**src/rtl/nclic_dispatch_pkg.sv**
```systemverilog
// ----------------------------------------------------------------------------
// nclic_dispatch_pkg
// Shared sizing constants, types and helpers for the nested interrupt
// dispatch unit (nclic_dispatch) and its priority stack (nclic_prio_stack).
//   IntAmount  : number of interrupt lines
//   Priorities : number of priority levels (level 0 = thread mode, never taken)
//   NestDepth  : maximum number of simultaneously active handlers
// ----------------------------------------------------------------------------
package nclic_dispatch_pkg;

    localparam int IntAmount   = 8;
    localparam int Priorities  = 8;
    localparam int NestDepth   = 4;

    localparam int IntIdxWidth = (IntAmount > 1) ? $clog2(IntAmount) : 1;
    localparam int PrioWidth   = (Priorities > 1) ? $clog2(Priorities) : 1;
    localparam int NestWidth   = $clog2(NestDepth + 1);

    typedef logic [IntIdxWidth-1:0] IntIdx;
    typedef logic [PrioWidth-1:0]   IntPrio;
    typedef logic [NestWidth-1:0]   NestLvl;

    // Per-line configuration as seen on the CSR-side port.
    typedef struct packed {
        IntPrio prio;
        logic   enabled;
        logic   pending;
    } int_config_t;

    // A line may be offered when it is pending, enabled and strictly above
    // the running priority. The nesting-room condition is applied by the caller.
    function automatic logic line_eligible(input int_config_t cfg, input IntPrio cur_prio);
        return cfg.pending && cfg.enabled && (cfg.prio > cur_prio);
    endfunction

endpackage

```
**src/rtl/nclic_dispatch_prio_stack.sv**
```systemverilog
// ----------------------------------------------------------------------------
// nclic_prio_stack
// LIFO of saved running priorities, one entry per active nested handler.
// Push while full and pop while empty are silently ignored; the caller owns
// the policy for those cases.
//   clk, rst_n : clock, asynchronous active-low reset
//   i_push     : store i_data on top of the stack
//   i_pop      : discard the top entry
//   i_data     : priority to push
//   o_top      : current top entry (0 when empty)
//   o_full     : stack holds Depth entries
//   o_empty    : stack holds no entries
//   o_count    : number of entries held
// ----------------------------------------------------------------------------
module nclic_prio_stack
    import nclic_dispatch_pkg::*;
#(
    parameter int Depth = NestDepth
) (
    input  logic                         clk,
    input  logic                         rst_n,
    input  logic                         i_push,
    input  logic                         i_pop,
    input  IntPrio                       i_data,
    output IntPrio                       o_top,
    output logic                         o_full,
    output logic                         o_empty,
    output logic [$clog2(Depth+1)-1:0]   o_count
);

    localparam int CntW = $clog2(Depth + 1);
    localparam int PtrW = (Depth > 1) ? $clog2(Depth) : 1;

    IntPrio            r_mem [Depth];
    logic [CntW-1:0]   r_count;
    logic [CntW-1:0]   w_count_dec;
    logic [PtrW-1:0]   w_wr_ptr;
    logic [PtrW-1:0]   w_rd_ptr;
    logic              w_full;
    logic              w_empty;

    assign w_full      = (r_count == CntW'(Depth));
    assign w_empty     = (r_count == CntW'(0));
    assign w_count_dec = r_count - CntW'(1);
    // The write slot is the current count; it always fits while not full.
    assign w_wr_ptr    = r_count[PtrW-1:0];
    assign w_rd_ptr    = w_count_dec[PtrW-1:0];

    // Stack storage and occupancy counter.
    always_ff @(posedge clk or negedge rst_n) begin
        if (!rst_n) begin
            r_count <= '0;
            for (int i = 0; i < Depth; i++) begin
                r_mem[i] <= '0;
            end
        end else if (i_push && !w_full) begin
            r_mem[w_wr_ptr] <= i_data;
            r_count         <= r_count + CntW'(1);
        end else if (i_pop && !w_empty) begin
            r_count <= w_count_dec;
        end else begin
            r_count <= r_count;
        end
    end

    // Top-of-stack read, forced to zero when nothing is stored.
    always_comb begin
        o_top = '0;
        if (w_empty) begin
            o_top = '0;
        end else begin
            o_top = r_mem[w_rd_ptr];
        end
    end

    assign o_full  = w_full;
    assign o_empty = w_empty;
    assign o_count = r_count;

endmodule

```
**src/rtl/nclic_dispatch.sv**
```systemverilog
// ----------------------------------------------------------------------------
// nclic_dispatch
// Nested interrupt dispatch unit. Holds per-line config, edge-detects the
// irq lines into pending bits, arbitrates the highest eligible line and offers
// it to the core over a take/ack handshake. Tracks the running priority and a
// bounded nesting stack so that mret restores the preempted level.
//   clk, rst_n    : clock, asynchronous active-low reset
//   irq_i         : raw level interrupt lines (synchronous to clk)
//   cfg_we_i      : config write strobe
//   cfg_idx_i     : config line index (read and write)
//   cfg_wdata_i   : config write data {prio, enabled, pending}
//   cfg_rdata_o   : config of line cfg_idx_i (combinational)
//   take_o        : an interrupt is offered to the core
//   take_id_o     : offered line
//   take_prio_o   : priority of the offered line
//   take_ack_i    : core accepts the offer this cycle
//   ret_i         : handler exit (mret)
//   cur_prio_o    : running priority, 0 = thread mode
//   nest_level_o  : number of active handlers
//   err_o         : sticky error (ret on empty stack, or ack together with ret)
// ----------------------------------------------------------------------------
module nclic_dispatch
    import nclic_dispatch_pkg::*;
(
    input  logic                   clk,
    input  logic                   rst_n,
    input  logic [IntAmount-1:0]   irq_i,
    input  logic                   cfg_we_i,
    input  IntIdx                  cfg_idx_i,
    input  int_config_t            cfg_wdata_i,
    output int_config_t            cfg_rdata_o,
    output logic                   take_o,
    output IntIdx                  take_id_o,
    output IntPrio                 take_prio_o,
    input  logic                   take_ack_i,
    input  logic                   ret_i,
    output IntPrio                 cur_prio_o,
    output NestLvl                 nest_level_o,
    output logic                   err_o
);

    logic [IntAmount-1:0] r_irq_q;
    int_config_t          r_cfg      [IntAmount];
    int_config_t          w_cfg_next [IntAmount];
    logic [IntAmount-1:0] w_edge;

    IntPrio               r_cur_prio;
    logic                 r_take;
    IntIdx                r_take_id;
    IntPrio               r_take_prio;
    logic                 r_err;

    logic                 w_accept;
    logic                 w_ret;
    logic                 w_err_evt;

    logic                 w_found;
    IntIdx                w_best_id;
    IntPrio               w_best_prio;

    IntPrio               w_stack_top;
    logic                 w_stack_full;
    logic                 w_stack_empty;
    NestLvl               w_nest;

    assign w_edge    = irq_i & ~r_irq_q;
    // An ack only counts against a live offer; ack and ret together cancel.
    assign w_accept  = take_ack_i & r_take & ~ret_i;
    assign w_ret     = ret_i & ~take_ack_i;
    assign w_err_evt = (take_ack_i & ret_i) | (w_ret & w_stack_empty);

    // Saved-priority stack; its occupancy is the nesting level.
    nclic_prio_stack #(
        .Depth   (NestDepth)
    ) u_prio_stack (
        .clk     (clk),
        .rst_n   (rst_n),
        .i_push  (w_accept),
        .i_pop   (w_ret),
        .i_data  (r_cur_prio),
        .o_top   (w_stack_top),
        .o_full  (w_stack_full),
        .o_empty (w_stack_empty),
        .o_count (w_nest)
    );

    // Next config per line: CSR write, then hardware edge sets pending,
    // then the accept clear has the last word.
    always_comb begin
        for (int k = 0; k < IntAmount; k++) begin
            w_cfg_next[k] = r_cfg[k];
            if (cfg_we_i && (cfg_idx_i == IntIdx'(k))) begin
                w_cfg_next[k] = cfg_wdata_i;
            end else begin
                w_cfg_next[k] = r_cfg[k];
            end
            if (w_edge[k]) begin
                w_cfg_next[k].pending = 1'b1;
            end else begin
                w_cfg_next[k].pending = w_cfg_next[k].pending;
            end
            if (w_accept && (r_take_id == IntIdx'(k))) begin
                w_cfg_next[k].pending = 1'b0;
            end else begin
                w_cfg_next[k].pending = w_cfg_next[k].pending;
            end
        end
    end

    // Config storage and irq sample used for edge detection.
    always_ff @(posedge clk or negedge rst_n) begin
        if (!rst_n) begin
            r_irq_q <= '0;
            for (int k = 0; k < IntAmount; k++) begin
                r_cfg[k] <= '0;
            end
        end else begin
            r_irq_q <= irq_i;
            for (int k = 0; k < IntAmount; k++) begin
                r_cfg[k] <= w_cfg_next[k];
            end
        end
    end

    // Arbitration: strict '>' while scanning upward keeps the lowest index on ties.
    always_comb begin
        w_found     = 1'b0;
        w_best_id   = '0;
        w_best_prio = '0;
        for (int k = 0; k < IntAmount; k++) begin
            if (!w_stack_full && line_eligible(r_cfg[k], r_cur_prio) &&
                (r_cfg[k].prio > w_best_prio)) begin
                w_found     = 1'b1;
                w_best_id   = IntIdx'(k);
                w_best_prio = r_cfg[k].prio;
            end else begin
                w_found     = w_found;
            end
        end
    end

    // Offer register; id/prio hold their last value whenever nothing is offered.
    always_ff @(posedge clk or negedge rst_n) begin
        if (!rst_n) begin
            r_take      <= 1'b0;
            r_take_id   <= '0;
            r_take_prio <= '0;
        end else if (w_accept) begin
            // Arbitration still sees the pre-accept pending bit this cycle.
            r_take      <= 1'b0;
        end else if (w_found) begin
            r_take      <= 1'b1;
            r_take_id   <= w_best_id;
            r_take_prio <= w_best_prio;
        end else begin
            r_take      <= 1'b0;
        end
    end

    // Running priority: raised on accept, restored from the stack on return.
    always_ff @(posedge clk or negedge rst_n) begin
        if (!rst_n) begin
            r_cur_prio <= '0;
        end else if (w_accept) begin
            r_cur_prio <= r_take_prio;
        end else if (w_ret && !w_stack_empty) begin
            r_cur_prio <= w_stack_top;
        end else begin
            r_cur_prio <= r_cur_prio;
        end
    end

    // Sticky protocol error flag, cleared only by reset.
    always_ff @(posedge clk or negedge rst_n) begin
        if (!rst_n) begin
            r_err <= 1'b0;
        end else if (w_err_evt) begin
            r_err <= 1'b1;
        end else begin
            r_err <= r_err;
        end
    end

    // CSR-side combinational config read; out-of-range indices read as zero.
    always_comb begin
        cfg_rdata_o = '0;
        if ({1'b0, cfg_idx_i} < (IntIdxWidth + 1)'(IntAmount)) begin
            cfg_rdata_o = r_cfg[cfg_idx_i];
        end else begin
            cfg_rdata_o = '0;
        end
    end

    assign take_o       = r_take;
    assign take_id_o    = r_take_id;
    assign take_prio_o  = r_take_prio;
    assign cur_prio_o   = r_cur_prio;
    assign nest_level_o = w_nest;
    assign err_o        = r_err;

endmodule

```
**config.mk**
```make
export PLATFORM = asap7
export DESIGN_NAME = nclic_dispatch
export DESIGN_NICKNAME = d
export VERILOG_FILES = /design/src/rtl/nclic_dispatch_pkg.sv /design/src/rtl/nclic_dispatch_prio_stack.sv /design/src/rtl/nclic_dispatch.sv
export SDC_FILE = /design/constraint.sdc
export NUM_CORES = 1
export LEC_CHECK = 0
export BUFFER_PORTS_ARGS = -buffer_cell BUFx4_ASAP7_75t_R
export CAP_MARGIN = 30
export CORE_MARGIN = 0.5
export CORE_UTILIZATION = 50
export CORNER = WC
export CTS_CLUSTER_DIAMETER = 30
export DETAILED_ROUTE_END_ITERATION = 8
export GPL_ROUTABILITY_DRIVEN = 0
export GPL_TIMING_DRIVEN = 0
export PLACE_DENSITY = 0.7
export SLEW_MARGIN = 20
export SYNTH_ARGS = -nofsm -noshare
export SYNTH_HDL_FRONTEND = slang
export SYNTH_SLANG_ARGS = --single-unit
```
**constraint.sdc**
```tcl
# times in ps, capacitances in fF
create_clock -name clk -period 1940 [get_ports clk]
set_clock_uncertainty 20 [all_clocks]
set_input_delay 291 -clock clk [delete_from_list [all_inputs] [get_ports clk]]
set_output_delay 291 -clock clk [all_outputs]
set_load 2 [all_outputs]
```
After elaboration in Yosys (flattened, before gate mapping):

Index checks and enable logic that the tools add are counted.

* register bits after elaboration: 74
* input bits: 21
* output and inout bits: 19

* $add $sub $neg: 2
* magnitude comparators: 20
* equal/unequal tests: 15
* muxes and demuxes: 63
* bitwise gates (word level): 14
* reduce and logical (&&, ||, !) cells: 67

Operator list (count)
* 3-bit 2-to-1 mux: 22
* 1-bit logical AND: 51
* 3-bit > comparator: 15
* 1-bit 2-to-1 mux: 35
* 3-bit equality test (second input constant): 9
* 3-bit nonzero test: 8
* 5-bit binary-select mux with 3-bit select: 1
* 12-bit bitwise mux: 1
* 3-bit by 2-bit equality test with 1-bit output (second input constant): 4
* 5-bit 2-to-1 mux: 2
* 3-bit logical NOT: 3
* 8-bit bitwise AND: 1
* 8-bit inverter: 1
* 3-bit binary-select mux with 2-bit select: 1
* 3-bit demux with 2-bit select: 1
* 3-bit by 1-bit equality test with 1-bit output (second input constant): 2
* 3-bit >= comparator (second input constant): 2
* 2-bit inverter with 3-bit output: 2
* 1-bit bitwise AND: 5
* 4-bit >= comparator (second input constant): 1
* 3-bit inverter with 4-bit output: 1
* 2-bit nonzero test: 2
* 3-bit by 1-bit adder with 3-bit output (second input constant): 1
* 3-bit by 1-bit > comparator with 1-bit output (second input constant): 1
* other kinds (6): 9

Logic depth before layout (Yosys ltp):

Gate-level depths: netlist of run 1.

* depth in word-level cells: 28
* depth in mapped cells: 22
* depth with buffers taken out: 20

Hierarchy:

From an unflattened synthesis of run 1, not the netlist that was laid out.

* cell total of the unflattened synthesis: 581
* area, all modules: 76.749 um^2

By module, submodules not included
* nclic_dispatch: times used 1, cells each 484, area each 63.306 um^2
* nclic_prio_stack: times used 1, cells each 97, area each 13.443 um^2

Worst setup path after synthesis of run 1:

Ideal clock, no wire load.

* kind: flip-flop to flip-flop
* from: reg r_cur_prio[1], in the netlist cur_prio_o[1]
* to: reg r_take_id[0], in the netlist take_id_o[0]
* data arrival time: 1142.4 ps
* data required time: 1885.6 ps
* slack: 743.2 ps
* cell stages (with the launch flop): 22
* buffers on the path: 1
* period minus slack after synthesis: 1196.8 ps
* path through: DFFASRHQNx1 INVx2 OA211x2 OR4x1 AO222x2 OA21x2 OA22x2 AO32x2 AO21x2 AND3x2 OR5x1 OA211x2 OR3x1 AO32x1 AO211x2 AO32x1 OA31x2 OA21x2 BUFx6f OAI21x1 OR2x2 OA21x2

* word-level cells in the longest chain between the ends: 27
* elaborated cells on any way between the ends: 62
* classes of those cells: order compare: 15; mux: 22; reduce/logical: 25

Ends and longest elaborated chain
* start, declared: RTL line nclic_dispatch.sv:47 `IntPrio r_cur_prio;`
* start signal, assigned: RTL line nclic_dispatch.sv:165 `r_cur_prio <= r_take_prio;`
* start signal, assigned: RTL line nclic_dispatch.sv:167 `r_cur_prio <= w_stack_top;`
* start signal, assigned: RTL line nclic_dispatch.sv:169 `r_cur_prio <= r_cur_prio;`
* 3-bit > comparator: RTL line nclic_dispatch_pkg.sv:33 `return cfg.pending && cfg.enabled && (cfg.prio > cur_prio);`
* 1-bit logical AND: RTL line nclic_dispatch_pkg.sv:33
* 1-bit logical AND (2 in series): RTL line nclic_dispatch.sv:131 `if (!w_stack_full && line_eligible(r_cfg[k], r_cur_prio) &&`
* 3-bit 2-to-1 mux: RTL line nclic_dispatch.sv:131
* 3-bit > comparator: RTL line nclic_dispatch.sv:132 `(r_cfg[k].prio > w_best_prio)) begin`
* 1-bit logical AND: RTL line nclic_dispatch.sv:131
* 3-bit 2-to-1 mux: RTL line nclic_dispatch.sv:131
* 3-bit > comparator: RTL line nclic_dispatch.sv:132
* [10 not listed]
* 3-bit 2-to-1 mux: RTL line nclic_dispatch.sv:131
* 3-bit > comparator: RTL line nclic_dispatch.sv:132
* 1-bit logical AND: RTL line nclic_dispatch.sv:131
* 3-bit 2-to-1 mux: RTL line nclic_dispatch.sv:131
* 3-bit > comparator: RTL line nclic_dispatch.sv:132
* 1-bit logical AND: RTL line nclic_dispatch.sv:131
* 1-bit 2-to-1 mux: RTL line nclic_dispatch.sv:131
* 2-bit AND reduction (no line)
* end signal, assigned: RTL line nclic_dispatch.sv:153 `r_take_id <= w_best_id;`
* end, declared: RTL line nclic_dispatch.sv:49 `IntIdx r_take_id;`

Parallel ways exist; a longest one is shown, timed or not.
A chain may end at the register's enable or synchronous reset.

Worst setup path after layout of run 1:

Ends and elaborated chain as after synthesis.

==> results.cfg, run 1 <==
[sta]
hold-worst-slack_ps = 77.55
hold_violations = 0
actual_slew_at_the_worst_max_slew_pin_ps = 118.9
slew_headroom_pct = 62.85
finalCriticalPeriod_ps = 1298
slew_viol_final = 0
rsz_0062_raised_after_global_routing = false
timing.fmax_mhz = 770.3
timing.final.setup_violations = 0
post-route-worst-setup-slack_ps = 641.9
fin_crit_sh_pct = 66.91
setup_total_negative_slack_ps = 0

[logic_synthesis]
synth_warnings = 1
synth_area_um2 = 75.74
synth_commonest_cells = DFFASRHQNx1 (74), NAND2x1 (61), AO21x1 (57)
yosysMostFrequentCell = DFFASRHQNx1
synth.area.top_cells = DFFASRHQNx1 (37%), OA21x2 (7.1%), NAND2x1 (7.0%)
number_of_distinct_library_cell_variants_in_the_gate_level_netlist_after_synthesis = 47
asyncSetResetFlopFracSynth_pct = 100.0
syn-mean-instance-area_um2 = 0.1345
synthCells = 563
postSynthRegisterBits = 74
synth_top_area_share_pct = 37.04
post-synth-top-area-cell = DFFASRHQNx1
synth-main-ff-cell = DFFASRHQNx1
sequential_fraction_of_the_synthesis_area_pct = 37.04

[hold_path]
timing.hold.worst.class = reg2reg
min_path_cells = 2
hp-start = err_o

[worst_setup_path]
critical_path_cell_count = 21
r2r_setup_slack_ps = 642
startpoint = cur_prio_o[1]
critPathBufInv = 2
crit_chain = INVx2, OA211x2, OR4x1, AO222x2, OAI21x1, AO211x2, AO32x2, AO21x2, AOI22x1, OR5x1, OA211x2, OR3x1, AO32x1, AO211x2, AO32x1, OA31x2, OA21x2, BUFx6f, OAI21x1, OR2x2, OA21x2
worst-r2r-cell-count = 21
required_ps = 1989
critPathSlowestCell = DFFASRHQNx1
crit_type = reg2reg
r2r_end = take_id_o[0]
crit_path_start_kind = register
r2r_start = cur_prio_o[1]
worst_setup_path_endpoint = take_id_o[0]
cp_data_arrival_time_ps = 1347
crit_path_end_kind = register
critical-path-top-delay-family = compound AO/OA/AOI/OAI gates
worstPathMaxFanout = 7
cpPeakStageDelay_ps = 137

[global_routing]
grt_max_degree = 27
grt_overflow_total = 0
vias_in_the_first_global_route = 5133
grt_pass1_wl_um = 2607
groute.usage.overall_pct = 11.73

[cts]
clk_latency_ps = 97
clockBufferDepth = 2
clk_pin_slew_worst_paths_ps = 37
clock_sink_count = 74
cts_repair_resize_count = 0
cts_post_setup_buffers_inserted = 0
cts_tree = built
clock_buffers_created_by_tritoncts = 9
clock-root-buffer = BUFx4
cts_max_level = 3
cts-hold-fix-buffers = 0

[final_layout]
final_cell_area_um2 = 87.80
final.fill_count = 801
area_delta_synth_final_pct = 15.92
seq_area_um2 = 28.05
finalNonFillerCells = 783
antenna_cells = 0
utilization_pct = 58.95
final_nets = 709
share_of_cells_above_drive_strength_1_pct = 35.64
multi_input_gate_area_um2 = 42.47

[detailed_routing]
drc = 0
route.detailed.wl_per_inst_um = 2.110
via_count = 5720
final_antenna_net_count = 0
drt-initial-drc-count = 108
viasPerCell = 7.305
routed_wl_um = 1652
number_of_iterations_in_the_first_detailed_routing_pass = 4

[place]
place_inst = 767
pre_cts_ws_ps = 649.1
dpl_cell_area_um2 = 86.18
portBuffers = 39
detailed_place_hpwl_um = 1283

[floorplanning]
die_area_um2 = 177.1
rows = 45
core_footprint_um2 = 148.9
die_width_um = 13.31
initial_core_util_pct = 50.86
die_y_um = 13.31
floorplan.io_pins = 40

[status]
outcome = finished, final reports clean

[power_and_ir_drop]
static-leakage-power_nw = 830.3
share_clk_of_total_power_pct = 10.0
internal_power_uw = 131.9
share_comb_of_total_power_pct = 64.6
total_switching_power_uw = 96.91
totalPowerFinal_uw = 229.6
net_switching_share_of_the_total_power_pct = 42.21
pwr_density_cell_nw_per_um2 = 2615
sequentialPowerShare_pct = 25.5
ir_worst_vdd_v = 0.0007222

[flow_run]
timing.max_cap.violations = 0
## sequential cells by signal, indices dropped and copies added, names as in the netlist
signal and count:
err_o 1, u_prio_stack.r_mem 12, u_prio_stack.o_count 3, take_o 1, r_cfg 40, r_irq_q 8
take_prio_o 3, take_id_o 3, cur_prio_o 3
## metal layers
metal / GRT usage (%) / wire length, µm / up-vias
M2: 26.42 / 617 / 3239
M1: - / - / 2156
M3: 25.66 / 891 / 295
M7: 0 / 0 / -
M4: 1.975 / 118 / 30
M5: 2.715 / 24 / 0
M6: 0 / 0 / 0
## cell type report
class / instances / share of cell area [%]
Sequential cell: 74 / 31.95
Tie cell: 74 / 3.686
Clock inverter: 6 / 0.7140
Buffer: 30 / 3.105
Inverter: 51 / 2.790
Multi-Input combinational cell: 407 / 48.37
Timing Repair Buffer: 41 / 5.264
Tap cell: 90 / 2.989
Clock buffer: 10 / 1.129
## tightest hold or removal path, stage by stage (launching register included)
cell         delay [ps]
DFFASRHQNx1          82
INVx1                16
AO21x1               28
## cells in the final DEF (no fill, tap or decap), types with 3 or more instances in the layout
cell,synthesis,final
AND2x2,30,30
AND3x1,9,9
AND4x1,9,9
AO211x2,4,4
AO21x1,57,57
AO21x2,4,4
AO221x1,5,5
AO22x1,4,4
AO32x1,3,3
AOI21x1,11,11
AOI22x1,4,4
BUFx2,25,26
BUFx4,0,48
DFFASRHQNx1,74,74
INVx1,46,46
INVx6,0,3
MAJx2,9,9
NAND2x1,61,61
NOR2x1,39,39
OA211x2,13,13
OA21x2,53,53
OA222x2,5,5
OA22x2,6,6
OA33x2,3,3
OAI21x1,12,12
OAI22x1,6,6
OR2x2,15,15
OR3x1,18,18
OR4x1,7,7
TIEHIx1,1,74
XNOR2x2,3,3
## worst min-delay path by stage
stage | endpoint
finish | err_o
floorplan | u_prio_stack.r_mem[8]
detailed placement | err_o
global route | err_o
global placement | err_o
CTS | err_o
## logic make-up after synthesis
logic type / share of synthesized area (%)
AO/OA/AOI/OAI: 30.55
adder cells (fa/ha/maj): 1.559
AND/OR/NAND/NOR: 23.33
XOR/XNOR: 0.6352
flip-flops: 37.04
buffers and inverters: 6.833
other: 0.05775
## power groups by stage
stage / clock, mW / combinational [mW] / sequential (mW)
6_report: 0.0229 / 0.148 / 0.0585
5_1_grt: 0.0243 / 0.155 / 0.0592
4_1_cts: 0.0231 / 0.148 / 0.0585
3_5_place_dp: 0 / 0.147 / 0.0594
3_3_place_gp: 0 / 0.146 / 0.0593
2_1_floorplan: 0 / 0.125 / 0.0575
Power figures use the tool's default switching activity.
==> inputs of run 2 (changes only) <==
- clock period: 1940 -> 1270 ps (I/O delays scaled with it)
==> run 2 against run 1 <==
  * Register-to-register slack got worse by 610 ps
  * Clock-buffer cell count is the same
  * Highest routed layer unchanged
  * Power is 55% higher
  * Largest cell class unchanged
  * Final cell count increased by 1.3%
==> results.cfg, run 2 (same netlist as run 1, synthesis figures left out) <==
[cts]
clock_sink_count = 74
clock_buffers_created_by_tritoncts = 9
clock-root-buffer = BUFx4
clk_latency_ps = 96
cts_tree = built
clockBufferDepth = 2
cts_max_level = 3
clk_pin_slew_worst_paths_ps = 37

[global_routing]
groute.usage.overall_pct = 11.82
vias_in_the_first_global_route = 5164
grt_pass1_wl_um = 2625
grt_overflow_total = 0
grt_max_degree = 27

[final_layout]
area_delta_synth_final_pct = 17.06
antenna_cells = 0
highest_count_cells_in_the_layout_ignoring_fill_and_taps = DFFASRHQNx1 (74), TIEHIx1 (74), NAND2x1 (61), AO21x1 (57), OA21x2 (53)
utilization_pct = 59.53
share_of_cells_above_drive_strength_1_pct = 36.70
largest_reg_flops = 40
final.fill_count = 802
top_register = r_cfg
final_nets = 719
reg.largest.list = r_cfg x40, u_prio_stack.r_mem x12, r_irq_q x8

[hold_path]
hp-start = err_o
timing.hold.worst.class = reg2reg

[worst_setup_path]
crit_path_end_kind = register
critical-path-top-delay-family = compound AO/OA/AOI/OAI gates
critPathSlowestCell = DFFASRHQNx1
required_ps = 1321
critical_path_cell_count = 23
critPathBufInv = 4
r2r_end = take_prio_o[2]
r2r_setup_slack_ps = 35
worst_setup_path_endpoint = take_prio_o[2]
r2r_start = cur_prio_o[0]
crit_chain = BUFx12f, INVx4, OA222x2, OR4x1, AO222x2, OA21x2, OA22x2, AO32x2, AO21x2, AND3x2, OR5x1, OA211x2, OR3x1, AO32x1, AO211x2, AO32x1, OA31x2, OA21x2, BUFx6f, OAI21x1, BUFx6f, OR3x1, OA21x2
crit_type = reg2reg
cpPeakStageDelay_ps = 102
crit_path_start_kind = register
cp_data_arrival_time_ps = 1285
critPathMostFrequentCell = OA21x2
worstPathMaxFanout = 10
worst-r2r-cell-count = 23
startpoint = cur_prio_o[0]

[place]
portBuffers = 39
pre_cts_ws_ps = -20.91
detailed_place_hpwl_um = 1283

[sta]
finalCriticalPeriod_ps = 1235
actual_slew_at_the_worst_max_slew_pin_ps = 113.9
rsz_0062_raised_after_global_routing = false
hold_violations = 0
slew_headroom_pct = 64.41
timing.final.setup_violations = 0
post-route-worst-setup-slack_ps = 35.15
fin_crit_sh_pct = 97.23
timing.fmax_mhz = 809.8
slew_viol_final = 0

[power_and_ir_drop]
net_switching_share_of_the_total_power_pct = 42.05
share_comb_of_total_power_pct = 65.4
pwr_density_cell_nw_per_um2 = 4017
ir_worst_vdd_v = 0.001054
static-leakage-power_nw = 844.4
internal_power_uw = 205.6
sequentialPowerShare_pct = 24.8
share_clk_of_total_power_pct = 9.8
total_switching_power_uw = 149.8

[detailed_routing]
number_of_iterations_in_the_first_detailed_routing_pass = 4
final_antenna_net_count = 0
drt-initial-drc-count = 126
viasPerCell = 7.299
drc = 0
route.detailed.wl_per_inst_um = 2.107
routed_wl_um = 1671
via_count = 5788

[floorplanning]
floorplan.io_pins = 40
core_footprint_um2 = 148.9
die_area_um2 = 177.1
initial_core_util_pct = 50.86
die_y_um = 13.31
rows = 45
die_width_um = 13.31

[flow_run]
timing.max_cap.violations = 0

[status]
outcome = finished, final reports clean
-- run 2: cell types whose count changed in the layout (fill, tap and decap cells not counted) --
cell	delta
NOR2x1	-1
NOR2x2	+1
BUFx2	+9
BUFx6f	+1
-- run 2: stage by stage --
step	instances	setup TNS (ps)	total power [mW]	hold WS [ps]	instance area (µm²)
floorplan	636	0	0.2790	78.31	78.94
global placement	765	-41.37	0.3130	78.76	85.54
detailed placement	767	-66.20	0.3157	78.41	86.18
CTS	787	0	0.3534	78.19	88.17
global route	793	0	0.3699	72.63	88.66
finish	793	0	0.3562	77.67	88.66
-- run 2: tightest hold or removal path, cell delays in order, from the launching register on --
cell         delay [ps]
DFFASRHQNx1          82
INVx1                16
AO21x1               28
-- run 2: cell type report --
class	count	area [µm²]	share of cell area [%]
Tap cell	90	2.624	2.960
Timing Repair Buffer	51	5.424	6.117
Buffer	30	2.726	3.075
Inverter	51	2.449	2.763
Multi-Input combinational cell	407	42.53	47.97
Clock inverter	6	0.6269	0.7071
Clock buffer	10	0.9914	1.118
Tie cell	74	3.237	3.651
Sequential cell	74	28.05	31.64
-- run 2: how the worst min path moves through the flow --
stage          slack (ps)                    end  cells past startpoint
3_5_place_dp           78                  err_o                      2
6_report               78                  err_o                      2
5_1_grt                73             r_irq_q[2]                      1
4_1_cts                78                  err_o                      2
2_1_floorplan          78  u_prio_stack.r_mem[8]                      2
3_3_place_gp           79                  err_o                      2
-- run 2: timing repair --
action / in CTS / in global routing
endpoints found under the setup margin: 6 / 6
resized for setup: 0 / 1
hold buffers: 0 / 0
setup buffers: 4 / 6
pin swaps: 1 / 4
-- run 2: power groups by stage --
stage               Combinational, mW  Sequential, mW  Clock (mW)
floorplan                       0.191          0.0877           0
CTS                             0.230          0.0885      0.0353
global route                    0.243          0.0897      0.0372
global placement                0.222          0.0905           0
finish                          0.233          0.0884      0.0349
detailed placement              0.225          0.0907           0
-- run 2: routing by layer --
| metal | vias up | global-route usage, % | routed length (µm) |
|---|---|---|---|
| M1 | 2176 | - | - |
| M2 | 3269 | 26.46 | 617 |
| M3 | 319 | 25.75 | 899 |
| M4 | 24 | 2.020 | 123 |
| M5 | 0 | 3.020 | 31 |
| M6 | 0 | 0 | 0 |
| M7 | - | 0 | 0 |
==> inputs of run 3 (changes only) <==
- CORE_ASPECT_RATIO: not set -> 1.75
==> run 3 against run 2 <==
  * Sequential share of layout area fell by 0.39 points
  * Non-clock buffer count fell by 2
  * Wire length rose by 5.6%
  * Clock power barely moved
  * Register-to-register slack got worse by 18 ps
  * Combinational power barely moved
  * Final cell count rose by 3.5%
  * Die area rose by 0.54%
  * Critical path type unchanged
  * Sequential cell count did not move
  * Highest routed layer unchanged
  * Largest power group unchanged
==> results.cfg, run 3 (same netlist as run 1, synthesis figures left out) <==
[status]
outcome = finished, final reports clean

[floorplanning]
die_width_um = 10.30
core_footprint_um2 = 149.6
initial_core_util_pct = 50.63
rows = 60
floorplan.io_pins = 40
die_area_um2 = 178.0
die_y_um = 17.28

[worst_setup_path]
crit_type = reg2reg
required_ps = 1315
crit_path_end_kind = register
cp_data_arrival_time_ps = 1298
crit_chain = BUFx12f, INVx4, OA222x2, OR4x1, AO222x2, OA211x2, AOI21x1, AOI221x1, AO21x2, AND3x2, OR5x1, OA211x2, OR3x1, AO32x1, AO211x2, AO32x1, OA31x2, OA21x2, BUFx6f, OAI21x1, OR3x1, OA21x2
r2r_start = cur_prio_o[0]
cpPeakStageDelay_ps = 102
startpoint = cur_prio_o[0]
worstPathMaxFanout = 10
crit_path_start_kind = register
critPathSlowestCell = DFFASRHQNx1

[power_and_ir_drop]
static-leakage-power_nw = 840.7
ir_worst_vdd_v = 0.001407
pwr_density_cell_nw_per_um2 = 4000

[cts]
clock_buffers_created_by_tritoncts = 9
cts_max_level = 3
clock_sink_count = 74
cts_tree = built
cts-hold-fix-buffers = 0
clk_pin_slew_worst_paths_ps = 43
clock-root-buffer = BUFx4
clockBufferDepth = 2
clk_latency_ps = 95

[final_layout]
final.fill_count = 824
largest_reg_flops = 40
utilization_pct = 60.01
highest_count_cells_in_the_layout_ignoring_fill_and_taps = DFFASRHQNx1 (74), TIEHIx1 (74), NAND2x1 (61), AO21x1 (57), OA21x2 (53)
finalNonFillerCells = 821
multi_input_gate_area_um2 = 42.53
seq_area_um2 = 28.05
reg.largest.list = r_cfg x40, u_prio_stack.r_mem x12, r_irq_q x8
share_of_cells_above_drive_strength_1_pct = 36.52
top_register = r_cfg
final_nets = 717
area_delta_synth_final_pct = 18.52
antenna_cells = 0

[global_routing]
grt_max_degree = 32
groute.usage.overall_pct = 12.27
grt_overflow_total = 0
vias_in_the_first_global_route = 5468
grt_pass1_wl_um = 2744

[sta]
timing.fmax_mhz = 798.2
fin_crit_sh_pct = 98.65
finalCriticalPeriod_ps = 1253
setup_total_negative_slack_ps = 0
slew_viol_final = 0
hold-worst-slack_ps = 78.37
slew_headroom_pct = 61.84
hold_violations = 0
post-route-worst-setup-slack_ps = 17.11
timing.final.setup_violations = 0
actual_slew_at_the_worst_max_slew_pin_ps = 122.1

[place]
portBuffers = 39
place_inst = 797
detailed_place_hpwl_um = 1389
pre_cts_ws_ps = -31.92

[detailed_routing]
viasPerCell = 6.995
wl_m4_um = 101
route.detailed.wl_per_inst_um = 2.150
wirelength_m2_um = 551
via_count = 5743
drc = 0
final_antenna_net_count = 0
routed_wl_um = 1765
number_of_iterations_in_the_first_detailed_routing_pass = 4
drt-initial-drc-count = 127
amount_of_wire_on_m3_after_detailed_routing_um = 1068

[hold_path]
timing.hold.worst.class = in2async

[flow_run]
timing.max_cap.violations = 0
==> run 3: changes by cell type in the layout (fill, tap and decap cells not counted) <==
cell,delta
INVx4,+1
INVx6,-3
CKINVDCx5p33,+2
BUFx2,-2
==> run 3: worst paths after layout <==
kind                           endpoint  cells after the start  slack [ps]
setup / recovery           take_id_o[2]                     22          17
hold / removal                r_cfg[31]                      1          78
hold reg to reg                   err_o                      2          80
min in group clk                  err_o                      2          80
setup reg to reg           take_id_o[2]                     22          17
max in group asynchronous     r_cfg[14]                      2        1059
==> run 3: worst max-delay path: cells and delay by family (launching register included) <==
kind	cells	cell delay (ps)
and+or+nand+nor	5	278
DFF	1	102
buffers and inverters	3	90
AOI/OAI and AO/OA	14	723
==> run 3: repair_timing <==
item | in CTS | in global routing
gates resized for setup | 0 | 1
pin swaps | 3 | 5
setup endpoints to repair | 6 | 6
setup buffers | 4 | 4
==> run 3: per-layer routing <==
layer,GRT usage [%],part of all wire (%)
M7,0,0
M6,0,0
M5,3.195,2.5
M4,2.054,5.7
M3,30.55,61
M2,22.85,31
==> run 3: cell type report <==
class                   count  area share [%]
clock inverters             6           1.121
repair buffers             49           5.879
tie cells                  74           3.606
flip-flops and latches     74           31.25
inverters                  51           2.729
clock buffers              10           1.104
plain buffers              30           3.037
well taps                 120           3.898
multi-input cells         407           47.38
==> run 3: power breakdown <==
group          total (mW)  switching, mW  leakage [nW]  internal (mW)
combinational       0.235          0.115           626          0.119
sequential         0.0891         0.0156           190         0.0734
clock              0.0346         0.0216          25.6         0.0130
total               0.359          0.153           841          0.206
==> run 3: per-stage QoR <==
stage	area, µm²	power (mW)
after floorplan	78.94	0.2790
after global placement	86.42	0.3144
after detailed placement	87.06	0.3176
after CTS	89.42	0.3553
after global routing	89.77	0.3706
final	89.77	0.3591
